==> src/rtl/csa_pkg.sv <==
// ---------------------------------------------------------------------------
// csa_pkg
// Shared constants and helpers for the carry-select adder/subtractor family.
//   CSA_WIDTH_DEF : default operand width
//   CSA_BLK_DEF   : default carry-select block width
//   csa_nblk()    : number of carry-select blocks above the low ripple block
// ---------------------------------------------------------------------------
package csa_pkg;

    localparam int CSA_WIDTH_DEF = 5;
    localparam int CSA_BLK_DEF   = 2;

    // The low BLK bits form a plain ripple block; whatever is left above it is
    // split into BLK-wide blocks, the top one possibly short.
    function automatic int csa_nblk(input int width, input int blk);
        if (width <= blk) begin
            return 0;
        end
        return (width - blk + blk - 1) / blk;
    endfunction

endpackage

==> src/rtl/csa_sub_blk.sv <==
// ---------------------------------------------------------------------------
// csa_sub_blk
// Combinational carry-select block: adds a and the inverted subtrahend slice
// for both possible carry-ins so the carry chain only has to pick a result.
// Ports:
//   a      in  BW  minuend slice
//   b_inv  in  BW  inverted subtrahend slice
//   sum0   out BW  a + b_inv       (carry-in 0)
//   sum1   out BW  a + b_inv + 1   (carry-in 1)
//   cout0  out 1   carry-out for carry-in 0
//   cout1  out 1   carry-out for carry-in 1
// ---------------------------------------------------------------------------
module csa_sub_blk #(
    parameter int BW = 2
) (
    input  logic [BW-1:0] a,
    input  logic [BW-1:0] b_inv,
    output logic [BW-1:0] sum0,
    output logic [BW-1:0] sum1,
    output logic          cout0,
    output logic          cout1
);

    assign {cout0, sum0} = {1'b0, a} + {1'b0, b_inv};
    assign {cout1, sum1} = {1'b0, a} + {1'b0, b_inv} + {{BW{1'b0}}, 1'b1};

endmodule

==> src/rtl/csa_sub_pipe.sv <==
// ---------------------------------------------------------------------------
// csa_sub_pipe
// Two-stage valid/ready pipelined carry-select subtractor,
// diff = i_sub_term1 - i_sub_term2 computed as term1 + ~term2 + 1.
// Stage 1 registers the block sums for both carry-ins, stage 2 ripples the
// block carries, selects the sums and registers the result.
// Optional feature macro: OVF_FLAG_EN adds the signed-overflow output ovf.
// Requires WIDTH > BLK so at least one carry-select block exists.
// Ports:
//   clk          in  1      rising-edge clock
//   rst          in  1      synchronous active-high reset
//   in_valid     in  1      operand pair valid
//   in_ready     out 1      operand pair can be accepted this cycle
//   i_sub_term1  in  WIDTH  minuend
//   i_sub_term2  in  WIDTH  subtrahend
//   out_valid    out 1      diff/borrow valid
//   out_ready    in  1      downstream accepts result
//   diff         out WIDTH  (term1 - term2) mod 2^WIDTH
//   borrow       out 1      term1 < term2 (unsigned)
//   ovf          out 1      signed overflow (OVF_FLAG_EN only)
// ---------------------------------------------------------------------------
module csa_sub_pipe
    import csa_pkg::*;
#(
    parameter int WIDTH = CSA_WIDTH_DEF,
    parameter int BLK   = CSA_BLK_DEF
) (
    input  logic             clk,
    input  logic             rst,
    input  logic             in_valid,
    output logic             in_ready,
    input  logic [WIDTH-1:0] i_sub_term1,
    input  logic [WIDTH-1:0] i_sub_term2,
    output logic             out_valid,
    input  logic             out_ready,
    output logic [WIDTH-1:0] diff,
    output logic             borrow
`ifdef OVF_FLAG_EN
    ,
    output logic             ovf
`endif
);

    localparam int LOW_W = BLK;
    localparam int UW    = WIDTH - BLK;
    localparam int NBLK  = csa_nblk(WIDTH, BLK);

    logic [WIDTH-1:0] b_inv;

    logic [LOW_W-1:0] low_sum_c;
    logic             low_cout_c;
    logic [LOW_W-1:0] low_sum0_unused;
    logic             low_cout0_unused;

    logic [UW-1:0]    up_sum0_c;
    logic [UW-1:0]    up_sum1_c;
    logic [NBLK-1:0]  up_cout0_c;
    logic [NBLK-1:0]  up_cout1_c;

    logic             s1_valid;
    logic [LOW_W-1:0] s1_low_sum;
    logic             s1_low_cout;
    logic [UW-1:0]    s1_sum0;
    logic [UW-1:0]    s1_sum1;
    logic [NBLK-1:0]  s1_cout0;
    logic [NBLK-1:0]  s1_cout1;
`ifdef OVF_FLAG_EN
    logic             s1_t1_msb;
    logic             s1_t2_msb;
    logic             ovf_c;
`endif

    logic             s2_valid;
    logic [WIDTH-1:0] diff_c;
    logic             borrow_c;

    logic             s1_adv;
    logic             s2_adv;

    assign b_inv = ~i_sub_term2;

    // The low block always sees the +1 of the two's-complement negate, so only
    // its carry-in-1 outputs matter.
    csa_sub_blk #(.BW(LOW_W)) u_low (
        .a     (i_sub_term1[LOW_W-1:0]),
        .b_inv (b_inv[LOW_W-1:0]),
        .sum0  (low_sum0_unused),
        .sum1  (low_sum_c),
        .cout0 (low_cout0_unused),
        .cout1 (low_cout_c)
    );

    for (genvar k = 0; k < NBLK; k++) begin : g_blk
        localparam int LSB = k * BLK;
        localparam int BW  = (k == NBLK - 1) ? (UW - LSB) : BLK;

        csa_sub_blk #(.BW(BW)) u_blk (
            .a     (i_sub_term1[LOW_W+LSB +: BW]),
            .b_inv (b_inv[LOW_W+LSB +: BW]),
            .sum0  (up_sum0_c[LSB +: BW]),
            .sum1  (up_sum1_c[LSB +: BW]),
            .cout0 (up_cout0_c[k]),
            .cout1 (up_cout1_c[k])
        );
    end

    assign s2_adv   = ~s2_valid | out_ready;
    assign s1_adv   = ~s1_valid | s2_adv;
    assign in_ready = s1_adv;
    assign out_valid = s2_valid;

    // Carry-select chain: each block picks sum0/sum1 from the carry entering it,
    // and the carry leaving the last block is the inverse of the borrow.
    always_comb begin : p_select
        logic c;
        int   k;
        c      = s1_low_cout;
        diff_c = '0;
        diff_c[LOW_W-1:0] = s1_low_sum;
        for (int i = 0; i < UW; i++) begin
            k = i / BLK;
            diff_c[LOW_W+i] = c ? s1_sum1[i] : s1_sum0[i];
            if ((i % BLK == BLK - 1) || (i == UW - 1)) begin
                c = c ? s1_cout1[k] : s1_cout0[k];
            end
        end
        borrow_c = ~c;
    end

`ifdef OVF_FLAG_EN
    assign ovf_c = (s1_t1_msb != s1_t2_msb) & (diff_c[WIDTH-1] != s1_t1_msb);
`endif

    // Each stage loads only when it advances; otherwise it holds, which keeps
    // the outputs stable under back-pressure.
    always_ff @(posedge clk) begin
        if (rst) begin
            s1_valid    <= 1'b0;
            s1_low_sum  <= '0;
            s1_low_cout <= 1'b0;
            s1_sum0     <= '0;
            s1_sum1     <= '0;
            s1_cout0    <= '0;
            s1_cout1    <= '0;
            s2_valid    <= 1'b0;
            diff        <= '0;
            borrow      <= 1'b0;
`ifdef OVF_FLAG_EN
            s1_t1_msb   <= 1'b0;
            s1_t2_msb   <= 1'b0;
            ovf         <= 1'b0;
`endif
        end else begin
            if (s1_adv) begin
                s1_valid <= in_valid;
                if (in_valid) begin
                    s1_low_sum  <= low_sum_c;
                    s1_low_cout <= low_cout_c;
                    s1_sum0     <= up_sum0_c;
                    s1_sum1     <= up_sum1_c;
                    s1_cout0    <= up_cout0_c;
                    s1_cout1    <= up_cout1_c;
`ifdef OVF_FLAG_EN
                    s1_t1_msb   <= i_sub_term1[WIDTH-1];
                    s1_t2_msb   <= i_sub_term2[WIDTH-1];
`endif
                end
            end
            if (s2_adv) begin
                s2_valid <= s1_valid;
                if (s1_valid) begin
                    diff   <= diff_c;
                    borrow <= borrow_c;
`ifdef OVF_FLAG_EN
                    ovf    <= ovf_c;
`endif
                end
            end
        end
    end

endmodule

==> config.mk <==
export PLATFORM = asap7
export DESIGN_NAME = csa_sub_pipe
export DESIGN_NICKNAME = d
export VERILOG_FILES = /design/src/rtl/csa_pkg.sv /design/src/rtl/csa_sub_blk.sv /design/src/rtl/csa_sub_pipe.sv
export SDC_FILE = /design/constraint.sdc
export NUM_CORES = 1
export LEC_CHECK = 0
export BUFFER_PORTS_ARGS = -buffer_cell BUFx2_ASAP7_75t_R
export CAP_MARGIN = 20
export CORE_UTILIZATION = 28
export CORNER = BC
export DETAILED_ROUTE_END_ITERATION = 6
export SYNTH_ARGS = -nofsm -noshare
export SYNTH_HDL_FRONTEND = slang
export SYNTH_HIERARCHICAL = 1
export SYNTH_MINIMUM_KEEP_SIZE = 0
export SYNTH_SLANG_ARGS = --single-unit
==> constraint.sdc <==
# times in ps, capacitances in fF
create_clock -name clk -period 150 [get_ports clk]
set_input_delay 15 -clock clk [delete_from_list [all_inputs] [get_ports clk]]
set_output_delay 15 -clock clk [all_outputs]
set_load 10 [all_outputs]
Yosys cells after proc, flatten, opt, wreduce, memory -nomap -nowiden
Cells that the tools add are included.
{ "word_totals": {"mem_count": 0, "mem_bits_rw": 0, "out_inout_bits": 8, "register_bits": 21, "romBits": 0, "latch_bits": 0, "elab_cells": 29, "inputBits": 14} }
{ "classes": {"n_bitwise": 6, "n_reduce_logical": 2, "n_mul": 0, "muxes": 5, "n_addsub": 6, "div_mod_pow": 0, "n_eq_ne": 0, "magnitude_cmp": 0, "shift": 0} }
{ "ops": {"columns": ["operator", "n"], "rows": [
  ["adder 2 x 2 -> 3 bit", 2],
  ["adder 3 x 1 -> 3 bit (second input constant)", 2],
  ["two-way mux 1 bit", 5],
  ["NOT 5 bit", 1],
  ["AND reduction 2 bit", 2],
  ["NOT 1 bit", 3],
  ["adder 1 x 1 -> 2 bit", 1],
  ["adder 2 x 1 -> 2 bit (second input constant)", 1],
  ["bitwise OR 1 bit", 2]
]} }

Longest topological paths before layout
Gate-level depths: netlist (run 1).
{ "depth": {"depth_word": 4, "depth_mapped": 6, "ltp_nobuf": 6} }

Cells and area by module
Netlist (run 1), hierarchy kept.
{ "modules_own_cells": {"columns": ["module", "cells_each", "area_each_um2", "n_inst", "seq_area_each_um2"], "rows": [
  ["csa_sub_pipe", 95, 12.932, 1, 6.124],
  ["csa_sub_blk (g_blk[0].u_blk ...)", 9, 1.050, 2, 0.000],
  ["csa_sub_blk (g_blk[1].u_blk)", 4, 0.525, 1, 0.000]
]} }

Worst setup path before layout (run 1)
No wires, ideal clock.
{ "synth_path": {"path_kind": "reg-to-reg", "from": "register s1_valid", "to": "register s1_cout1[0]", "slack_ps": -12.7, "required_ps": 134.8, "arrival_ps": 147.5, "path_stages_with_launch": 6, "setup_time_ps": 15.2, "period_less_slack_ps": 162.7, "n_path_buf": 2, "path_cell_list": "DFFHQNx1 > OR3x1 > BUFx6f > NAND2x2 > BUFx2 > OA211x2"} }
{ "synth_via": {"elab_chain_len": 3} }
{ "synth_lines": {"columns": ["item", "line_no", "source"], "rows": [
  ["from (decl)", "csa_sub_pipe.sv:60", "logic s1_valid;"],
  ["from (signal assigned)", "csa_sub_pipe.sv:155", "s1_valid <= in_valid;"],
  ["NOT 1 bit", "csa_sub_pipe.sv:108", "assign s1_adv = ~s1_valid | s2_adv;"],
  ["bitwise OR 1 bit", "csa_sub_pipe.sv:108", null],
  ["via in_ready", "csa_sub_pipe.sv:31", "output logic in_ready,"],
  ["AND reduction 2 bit (no source line)", null, null],
  ["to (signal assigned)", "csa_sub_pipe.sv:162", "s1_cout1 <= up_cout1_c;"],
  ["to (decl)", "csa_sub_pipe.sv:66", "logic [NBLK-1:0] s1_cout1;"]
]} }
The timed path passes the listed nets, and every way through them passes these cells.
A chain may end at the register's enable or synchronous reset.

Final worst setup path (run 1)
{ "layout_path": {"from": "register s2_valid, in the netlist out_valid", "to": "output port in_ready"} }
{ "layout_via": {"elab_chain_len": 3} }
{ "layout_lines": {"columns": ["item", "line_no", "source"], "rows": [
  ["from (decl)", "csa_sub_pipe.sv:73", "logic s2_valid;"],
  ["from (signal assigned)", "csa_sub_pipe.sv:170", "s2_valid <= s1_valid;"],
  ["NOT 1 bit", "csa_sub_pipe.sv:107", "assign s2_adv = ~s2_valid | out_ready;"],
  ["bitwise OR 1 bit", "csa_sub_pipe.sv:107", null],
  ["bitwise OR 1 bit", "csa_sub_pipe.sv:108", null],
  ["to (decl)", "csa_sub_pipe.sv:31", null]
]} }
No other way between the ends.

==> results of run 1 <==
==> cell families after synthesis <==
group                    share of synthesized area
flip-flops                                   0.394
adder cells (fa/ha/maj)                     0.0262
XOR/XNOR                                    0.0843
AND/OR/NAND/NOR                              0.150
buffers and inverters                       0.0984
AO/OA/AOI/OAI                                0.247
==> layout by cell type, fill, tap and decap left out, types with 2 or more instances in the layout <==
cell      instances
INVx4             2
BUFx6f            2
XOR2x2            2
INVx1            21
OA211x2          19
DFFHQNx1         21
XNOR2x2           4
NAND2x1          14
AOI211x1          3
BUFx3             9
OR2x2             4
OA21x2            4
AND2x2            4
NOR2x1            2
FAx1              2
AO21x1            3
BUFx2            27
AO21x2            2
==> how the worst max path moves through the flow <==
| stage | from | end |
|---|---|---|
| 2_1_floorplan | s1_valid$_SDFFE_PP0P_ | s1_low_sum[1]$_SDFFE_PP0P_ |
| 3_3_place_gp | i_sub_term2[2] | s1_sum1[1]$_SDFFE_PP0P_ |
| 3_5_place_dp | i_sub_term2[2] | s1_sum1[1]$_SDFFE_PP0P_ |
| 4_1_cts | out_valid$_SDFFE_PP0P_ | in_ready |
| 5_1_grt | out_valid$_SDFFE_PP0P_ | in_ready |
| 6_report | out_valid$_SDFFE_PP0P_ | in_ready |
==> sequential cells by signal (all words and copies together), names as in the netlist, 2 cells and up <==
signal	flops
s1_low_sum	2
s1_sum0	3
s1_cout0	2
s1_cout1	2
diff	5
s1_sum1	3
==> layout make-up <==
cell class | count | share of cell area
clock buffers | 4 | 0.0148
inverters | 23 | 0.0554
multi-input cells | 69 | 0.400
flip-flops and latches | 21 | 0.310
well taps | 54 | 0.0798
repair buffers | 34 | 0.140
==> power breakdown <==
group          total [mW]  internal [mW]  switching (mW)
Clock              0.0978         0.0358          0.0620
Sequential          0.241          0.230          0.0110
Combinational       0.141         0.0719          0.0693
Total               0.480          0.338           0.142
==> layer usage <==
metal / vias up / wire length (µm) / global-route usage
M6: 0 / 0 / 0
M1: 440 / - / -
M3: 34 / 95 / 0.0670
M2: 496 / 107 / 0.0787
M7: - / 0 / 0
M4: 10 / 12 / 0.00971
M5: 0 / 15 / 0.0217
==> worst register-to-register path, delay by kind of cell (launching register included) <==
kind | cells | stage delay (ps)
DFF | 1 | 41
and+or+nand+nor | 3 | 45
buffers and inverters | 2 | 35
AOI/OAI and AO/OA | 1 | 26
==> timing repair <==
item                                    CTS  global route
setup buffers                             3             0
hold buffers                              3             0
resized for setup                         3             0
endpoints found under the hold margin     3             0
endpoints found under the setup margin    1             1
pin swaps                                 1             0
==> metrics, run 1 <==
status completed; grt ovf 0; P_leak 12.3 nW; CTS tree built; period utilization 0.998; final hold violation count 0; post-place setup slack between 1.5 and 2 ps; die height between 9 and 10 µm; H-tree Lvls 1; GRT Total Usage 0.0361; drc violations 0; max incr delay on CP between 40 and 50 ps; 1st-pass router iterations 3; Layout area overhead 26.9%; Netlist cell types 23; starting density of the core 0.288; Sink Count 21; Finished Core Util 0.366; WL final about 230 µm; num rows 27; startpoint types flop; leading area contributor after synthesis DFFHQNx1; non-filler cells in the finished layout slightly above 200; FFs w/ async S/R, synth 0; TritonCTS buffer count 3; hold_ws between 3 and 4 ps; Via density ~4.8; Synth top cells by count DFFHQNx1 (21), INVx1 (21), OA211x2 (19); critical path data required time around 140 ps; fmax between 6000 and 7000 MHz; Worst-path clk slew between 20 and 30 ps; # setup viols final 0; CTS Root Cell BUFx2; #FFs+latches synth 21; IO buf count 21; shortest period the worst path allows ~150 ps; VDD IR max 4370 µV; die width around 9.5 µm; unrepaired setup endpoints after global routing yes; post-route cell area between 15 and 20 µm²; FF-to-FF path depth 6; Final TNS setup 0 ps; peak fanout along the critical path 2; FF+latch area about 6.1 µm²; Final WS setup around 0.28 ps; Reg-to-Reg Start out_valid$_SDFFE_PP0P_; Fill cells 252; wire per inst approximately 1.1 µm; DP Area 18.9 µm²; Post-synth top flop DFFHQNx1; top-area cell type share of the netlist area 0.394; Largest delay share family, worst path flip-flops; overall power around 480 µW; WP buf/inv 2; DR iter-0 viols 9; cell area power density between 20000 and 25000 mW/mm²; Setup Crit Path Kind flop to primary output; Avg Inst Size Synth between 0.1 and 0.15 µm²; Slew Viols, Final 0; Max Root-Sink Buffers 2; Crit path depth 3; Critical Path End Type primary output; synth top area cells DFFHQNx1 (39%), OA211x2 (14%), NAND2x1 (7.9%), INVx1 (5.9%), XNOR2x2 (4.1%); hold path endpoint out_valid$_SDFFE_PP0P_; Mapped Cells 117; Synth Cell Area 15.6 µm²; Cell Chain, Critical Path OR3x1 -> BUFx3 -> BUFx6f; Core Area 53.9 µm²; Die Footprint 89.4 µm²; gpl congestion slightly below 0.5; Final Net Count between 150 and 200; Hold Crit Class primary input to flop; HPWL Detailed 189 µm; R2R Setup Slk 6 ps; via count slightly below 1k; Inst Count DP 195; ANT nets after route 0; Slowest-stage cell, CP DFFHQNx1; maxcap violations 0; first-pass GRT wire length about 420 µm; Slew @ Worst Pin approximately 76 ps; Max Clock Skew approximately 2.6 ps; latest clock arrival within the worst-skew pair between 30 and 40 ps; pin count of the biggest net entering global routing 19; Synth Warn # 35; hold path startpoint out_ready; RR Endpoint s1_sum1[2]$_SDFFE_PP0P_; Rel. slew slack 0.764; fraction of layout cells with a size suffix above 1 0.530; CP Data Arrival Time 135 ps; number of diodes 0; post-synthesis sequential area ratio 0.394; Hold Path Stages 3; net count after synthesis ~130; via count of the first global-routing pass roughly 1.0k; Multi-input gate area 7.90 µm²; I/O pin count 22
No activity file was read; power rests on OpenSTA's default activity.
==> run 2, diff against run 1 <==
--- a/config.mk
+++ b/config.mk
@@ -7,9 +7,10 @@
 export LEC_CHECK = 0
 export BUFFER_PORTS_ARGS = -buffer_cell BUFx2_ASAP7_75t_R
 export CAP_MARGIN = 20
-export CORE_UTILIZATION = 28
+export CORE_UTILIZATION = 49
 export CORNER = BC
 export DETAILED_ROUTE_END_ITERATION = 6
+export PLACE_DENSITY = 0.75
 export SYNTH_ARGS = -nofsm -noshare
 export SYNTH_HDL_FRONTEND = slang
 export SYNTH_HIERARCHICAL = 1
==> constraint.sdc (replaced) <==
# times in ps, capacitances in fF
create_clock -name clk -period 150 [get_ports clk]
set_input_delay 45 -clock clk [delete_from_list [all_inputs] [get_ports clk]]
set_output_delay 45 -clock clk [all_outputs]
set_load 10 [all_outputs]
==> run 2 against run 1 <==
- the flow now finishes with violations (setup timing)
- power increased by 5.2%
- critical path depth decreased by 1
- sequential power about the same
- register-to-register slack got worse by 2 ps
- first-iteration DRC count increased by 140%
- wire length increased by 8.7%
- critical endpoint unchanged
- critical path type unchanged
- non-clock buffer count increased by 10
- highest routed layer unchanged
- via count increased by 8.9%
- clock skew decreased by 0.52 ps
==> metrics, run 2 (synthesis results as in run 1) <==
fmax 6020 MHz (was 6680 MHz); Pint 356 µW (was 338 µW); Via density 5.31 (was 4.78); Layout area overhead 35.6% (was 26.9%); number of diodes 0 (unchanged); global route hottest layer M3 (was M2); GR Layer Usage M3 0.115 (was 0.0670); die width 7.63 µm (was 9.45 µm); max reg flops 5 (unchanged); startpoint types flop (unchanged); Largest Register diff (unchanged); R2R Setup Slk 3 ps (was 6 ps); gpl congestion 0.468 (was 0.488); non-filler cells in the finished layout 201 (was 205); I/O pin count 22 (unchanged); via count 1067 (was 980); Slowest-stage cell, CP DFFHQNx1 (unchanged); shortest period the worst path allows 166 ps (was 150 ps); die height 7.63 µm (was 9.45 µm); ANT nets after route 0 (unchanged); # setup viols final 2 (was 0); starting density of the core 0.518 (was 0.288); P_sw 150 µW (was 142 µW); Hold Crit Class primary input to flop (unchanged); Slew Viols, Final 0 (unchanged); Flop pwr share 0.477 (was 0.503); P_leak 14.2 nW (was 12.3 nW); fraction of layout cells with a size suffix above 1 0.590 (was 0.530); combinational share of power 0.325 (was 0.294); VDD IR max 13200 µV (was 4370 µV); final hold violation count 0 (unchanged); Slew @ Worst Pin 36.6 ps (was 75.6 ps); GRT Total Usage 0.0564 (was 0.0361); switching share of power 0.296 (about the same); hold_ws 17.5 ps (was 3.29 ps); Finished Core Util 0.702 (was 0.366); biggest regs diff (5), s1_sum0 (3), s1_sum1 (3) (unchanged); Critical Path End Type primary output (unchanged); status complete, but fails checks (was completed); maxcap violations 0 (unchanged); CTS Root Cell BUFx2 (unchanged); Core Area 30.0 µm² (was 53.9 µm²); max incr delay on CP 41 ps (about the same); Clk pwr share 0.198 (was 0.204); Rel. slew slack 0.886 (was 0.764); Cell Chain, Critical Path OR3x2 -> BUFx6f (was OR3x1 -> BUFx3 -> BUFx6f); Hold Path Stages 2 (was 3); 1st-pass router iterations 2 (was 3); RR Endpoint s1_sum1[1]$_SDFFE_PP0P_ (was s1_sum1[2]$_SDFFE_PP0P_); routing usage on M4 0.0163 (was 0.00971); cell area power density 24000 mW/mm² (was 24300 mW/mm²); WL M3 125 µm (was 95 µm); H-tree Lvls 1 (unchanged); violated checks setup timing; Die Footprint 58.3 µm² (was 89.4 µm²); drc violations 0 (unchanged); Setup Crit Path Kind flop to primary output (unchanged); Final Net Count 178 (was 168); num rows 20 (was 27); commonest cells after routing, fill and taps aside DFFHQNx1 (21), INVx1 (19), OA211x2 (19), BUFx3 (19), BUFx2 (17) (was BUFx2 (27), INVx1 (21), DFFHQNx1 (21)); M4 WL 14 µm (was 12 µm); wire per inst 1.25 µm (was 1.13 µm); Max Clock Skew 2.11 ps (was 2.63 ps); via count of the first global-routing pass 1083 (was 1042); DR iter-0 viols 22 (was 9); period utilization 1.11 (was 0.998); CTS tree built (unchanged); peak fanout along the critical path 2 (unchanged); Inst Count DP 191 (was 195); unrepaired setup endpoints after global routing yes (unchanged); hold path endpoint s1_valid$_SDFFE_PP0P_ (was out_valid$_SDFFE_PP0P_); commonest non-fill, non-tap cell in the layout DFFHQNx1 (was BUFx2); CP Data Arrival Time 121 ps (was 135 ps); pin count of the biggest net entering global routing 17 (was 19); M2 Wirelength 97 µm (was 107 µm); Max Root-Sink Buffers 2 (unchanged); Final WS setup -16.2 ps (was 0.284 ps); grt ovf 0 (unchanged); Reg-to-Reg Start s1_valid$_SDFFE_PP0P_ (was out_valid$_SDFFE_PP0P_); critical path data required time 105 ps (was 135 ps); first-pass GRT wire length 428 µm (was 416 µm); Sink Count 21 (unchanged); latest clock arrival within the worst-skew pair 34 ps (about the same); Worst-path clk slew 25 ps (about the same); hold path startpoint rst (was out_ready); FF-to-FF path depth 6 (unchanged); TritonCTS buffer count 3 (unchanged); IO buf count 21 (unchanged); grt M2 use 0.111 (was 0.0787); HPWL Detailed 197 µm (was 189 µm); WL final 251 µm (was 231 µm)
==> run 2: cell count changes in the layout (fill, tap and decap cells not counted) <==
cell	before	now
BUFx2	27	17
BUFx3	9	19
BUFx6f	2	12
INVx1	21	19
INVx2	0	2
NOR2x1	2	0
NOR2x2	0	2
OR3x1	1	0
OR3x2	0	1
==> run 2: area by class of cell <==
class | instances | area, µm²
well taps | 40 | 1.17
flip-flops and latches | 21 | 6.12
multi-input cells | 69 | 8.03
inverters | 23 | 1.12
clock buffers | 4 | 0.292
repair buffers | 44 | 4.36
fillers | 171 | 8.94
==> run 2: per-layer routing <==
metal | share of wire | vias to the layer above
M2 | 0.39 | 564
M3 | 0.50 | 31
M4 | 0.056 | 13
M5 | 0.060 | 0
M1 | - | 459
M6 | 0 | 0
M7 | 0 | -
==> run 2: power groups by stage <==
stage	clock (mW)	sequential (mW)	combinational, mW
2_1_floorplan	0	0.250	0.111
6_report	0.0999	0.241	0.164
5_1_grt	0.107	0.243	0.171
3_5_place_dp	0	0.250	0.148
3_3_place_gp	0	0.249	0.146
4_1_cts	0.101	0.241	0.158
==> run 2: critical path, delay by kind of cell (launching register included) <==
kind	cells	cell delay, ps
buf+inv	1	17
flops	1	41
simple gates	1	28
==> run 2: worst max path at each step <==
stage	to	startpoint	slack [ps]	cells after the start
final	in_ready	s1_valid$_SDFFE_PP0P_	-16	2
after global routing	in_ready	out_valid$_SDFFE_PP0P_	-21	2
after CTS	in_ready	out_valid$_SDFFE_PP0P_	-17	2
after detailed placement	s1_sum1[1]$_SDFFE_PP0P_	i_sub_term2[2]	-30	7
after global placement	s1_sum1[1]$_SDFFE_PP0P_	i_sub_term2[2]	-25	7
after floorplan	s1_low_sum[1]$_SDFFE_PP0P_	out_ready	-12	6
==> run 2: repair_timing <==
item | CTS | global route
pin swaps | 1 | 1
cloned | 0 | 1
hold buffers | 0 | 0
gates resized for setup | 20 | 11
endpoints found under the hold margin | 0 | 0
setup buffers | 4 | 1
setup endpoints to repair | 8 | 19
==> run 2: metrics by stage <==
| step | total power [mW] | TNS [ps] | instance area (µm²) | setup slack [ps] |
|---|---|---|---|---|
| 2_1_floorplan | 0.361 | -132 | 15.6 | -12.3 |
| 3_3_place_gp | 0.395 | -186 | 19.5 | -24.5 |
| 3_5_place_dp | 0.398 | -204 | 19.5 | -30.5 |
| 4_1_cts | 0.500 | -26.1 | 20.6 | -16.9 |
| 5_1_grt | 0.520 | -60.6 | 21.1 | -21.4 |
| 6_report | 0.505 | -25.7 | 21.1 | -16.2 |
==> run 3, diff against run 2 <==
--- a/config.mk
+++ b/config.mk
@@ -5,12 +5,14 @@
 export SDC_FILE = /design/constraint.sdc
 export NUM_CORES = 1
 export LEC_CHECK = 0
+export ABC_AREA = 1
 export BUFFER_PORTS_ARGS = -buffer_cell BUFx2_ASAP7_75t_R
 export CAP_MARGIN = 20
-export CORE_UTILIZATION = 49
+export CORE_ASPECT_RATIO = 1.25
+export CORE_UTILIZATION = 51
 export CORNER = BC
 export DETAILED_ROUTE_END_ITERATION = 6
-export PLACE_DENSITY = 0.75
+export PLACE_DENSITY = 0.74
 export SYNTH_ARGS = -nofsm -noshare
 export SYNTH_HDL_FRONTEND = slang
 export SYNTH_HIERARCHICAL = 1
==> run 3 against run 2 <==
- the run still ends with setup timing unresolved
- global-route usage fell by 0.25 points
- sequential share of layout area fell by 4.8 points
- die area rose by 13%
- critical path depth rose by 2
- clock skew rose by 0.58 ps
- flip-flop and latch count did not move
- first-iteration DRC count fell by 14%
- final area rose by 20%
- clock power fell by 0.8%
- non-clock buffer count rose by 3
- worst setup slack got worse by 8.8 ps
- critical endpoint unchanged
- largest cell class unchanged
==> metrics, run 3 <==
Multi-input gate area 11.1 µm² (was 8.03 µm²); Crit path depth 4 (was 2); drc violations 0 (unchanged); fmax 5720 MHz (was 6020 MHz); Largest delay share family, worst path flip-flops (unchanged); RR Endpoint diff[4]$_SDFFE_PP0P_ (was s1_sum1[1]$_SDFFE_PP0P_); final hold violation count 0 (unchanged); post-place setup slack -39.0 ps (was -30.5 ps); DR iter-0 viols 19 (was 22); cell area power density 22000 mW/mm² (was 24000 mW/mm²); Mapped Cells 147 (was 117); IO buf count 21 (unchanged); period utilization 1.17 (was 1.11); H-tree Lvls 1 (unchanged); Inst Count DP 235 (was 191); Sink Count 21 (unchanged); Max Root-Sink Buffers 2 (unchanged); FF-to-FF path depth 6 (unchanged); GRT Total Usage 0.0539 (was 0.0564); pin count of the biggest net entering global routing 16 (was 17); Final TNS setup -42.5 ps (was -25.7 ps); Max Clock Skew 2.69 ps (was 2.11 ps); shortest period the worst path allows 175 ps (was 166 ps); first-pass GRT wire length 464 µm (was 428 µm); origin of the worst setup path out_valid$_SDFFE_PP0P_ (was s1_valid$_SDFFE_PP0P_); non-filler cells in the finished layout 243 (was 201); gpl congestion 0.485 (was 0.468); die width 7.47 µm (was 7.63 µm); Largest Register diff (unchanged); starting density of the core 0.524 (was 0.518); num rows 25 (was 20); post-route cell area 25.3 µm² (was 21.1 µm²); Synth Warn # 35 (unchanged); max reg flops 5 (unchanged); HPWL Detailed 228 µm (was 197 µm); DP Area 24.0 µm² (was 19.5 µm²); net count after synthesis 163 (was 133); Critical Path Sink in_ready (unchanged); hold_ws 24.7 ps (was 17.5 ps); Core Area 36.5 µm² (was 30.0 µm²); Final WS setup -25.0 ps (was -16.2 ps); via count of the first global-routing pass 1202 (was 1083); Finished Core Util 0.694 (was 0.702); Slew @ Worst Pin 71.1 ps (was 36.6 ps); R2R Setup Slk 8 ps (was 3 ps); number of diodes 0 (unchanged); status complete, but fails checks (unchanged); startpoint types flop (unchanged); Synth Cell Area 19.1 µm² (was 15.6 µm²); Fill cells 181 (was 171); die height 8.84 µm (was 7.63 µm); Slowest-stage cell, CP DFFHQNx1 (unchanged); max incr delay on CP 48 ps (was 41 ps); WL final 245 µm (was 251 µm); CP Data Arrival Time 130 ps (was 121 ps); Avg Inst Size Synth 0.130 µm² (was 0.133 µm²); Rel. slew slack 0.778 (was 0.886); biggest regs diff (5), s1_sum0 (3), s1_sum1 (3) (unchanged); TritonCTS buffer count 3 (unchanged); Final Net Count 210 (was 178); via count 1129 (was 1067); commonest non-fill, non-tap cell in the layout INVx1 (was DFFHQNx1); CTS Root Cell BUFx2 (unchanged); maxcap violations 0 (unchanged); CTS tree built (unchanged); commonest cells after routing, fill and taps aside INVx1 (26), BUFx3 (22), NOR2x2 (21), DFFHQNx1 (21) (was DFFHQNx1 (21), INVx1 (19), OA211x2 (19), BUFx3 (19), BUFx2 (17)); 1st-pass router iterations 2 (unchanged); Cell Chain, Critical Path NOR2x2 -> AND2x4 -> INVx2 -> BUFx6f (was OR3x2 -> BUFx6f); # setup viols final 3 (was 2); critical path data required time 105 ps (about the same); Reg-to-Reg Start out_valid$_SDFFE_PP0P_ (was s1_valid$_SDFFE_PP0P_); violated checks setup timing (unchanged); Worst-path clk slew 24 ps (was 25 ps); FF+latch area 6.12 µm² (unchanged); Critical Path End Type primary output (unchanged); peak fanout along the critical path 2 (unchanged); fraction of layout cells with a size suffix above 1 0.487 (was 0.590); cts hold-fix bufs 0 (unchanged); Die Footprint 66.1 µm² (was 58.3 µm²); Hold Crit Class primary input to flop (unchanged); Setup Crit Path Kind flop to primary output (unchanged); latest clock arrival within the worst-skew pair 34 ps (about the same); grt ovf 0 (unchanged); Via density 4.65 (was 5.31); wire per inst 1.01 µm (was 1.25 µm); overall power 557 µW (was 505 µW); unrepaired setup endpoints after global routing yes (unchanged); P_leak 15.9 nW (was 14.2 nW); VDD IR max 11900 µV (was 13200 µV); Slew Viols, Final 0 (unchanged); Layout area overhead 32.4% (was 35.6%); WP buf/inv 2 (was 1); I/O pin count 22 (unchanged); ANT nets after route 0 (unchanged)
[run 3: how the worst min path moves through the flow]
stage | start | end | depth (start not counted)
floorplan | s1_cout1[1]$_SDFFE_PP0P_ | borrow$_SDFFE_PP0P_ | 2
detailed placement | s1_cout1[1]$_SDFFE_PP0P_ | borrow$_SDFFE_PP0P_ | 2
finish | in_valid | s1_valid$_SDFFE_PP0P_ | 2
CTS | in_valid | s1_valid$_SDFFE_PP0P_ | 2
global placement | s1_cout1[1]$_SDFFE_PP0P_ | borrow$_SDFFE_PP0P_ | 2
global route | in_valid | s1_valid$_SDFFE_PP0P_ | 2
[run 3: area by class of cell]
class | instances | area share
Tap cell | 50 | 0.0577
Sequential cell | 21 | 0.242
Clock buffer | 4 | 0.0115
Inverter | 33 | 0.0686
Timing Repair Buffer | 47 | 0.183
Multi-Input combinational cell | 88 | 0.437
[run 3: where the power goes]
part	internal (mW)	switching, mW
combinational	0.0981	0.121
sequential	0.230	0.00856
clock	0.0358	0.0633
total	0.364	0.193
[run 3: repair_timing]
item	4_1_cts	5_1_grt
pin swaps	1	0
resized for setup	26	0
endpoints found under the setup margin	8	8
cloned	0	0
setup buffers	3	1
[run 3: routing by layer]
metal | vias up | routed length, µm | GRT usage
M3 | 25 | 143 | 0.126
M1 | 520 | - | -
M6 | 0 | 0 | 0
M7 | - | 0 | 0
M4 | 9 | 11 | 0.0117
M5 | 0 | 11 | 0.0312
M2 | 575 | 79 | 0.0902
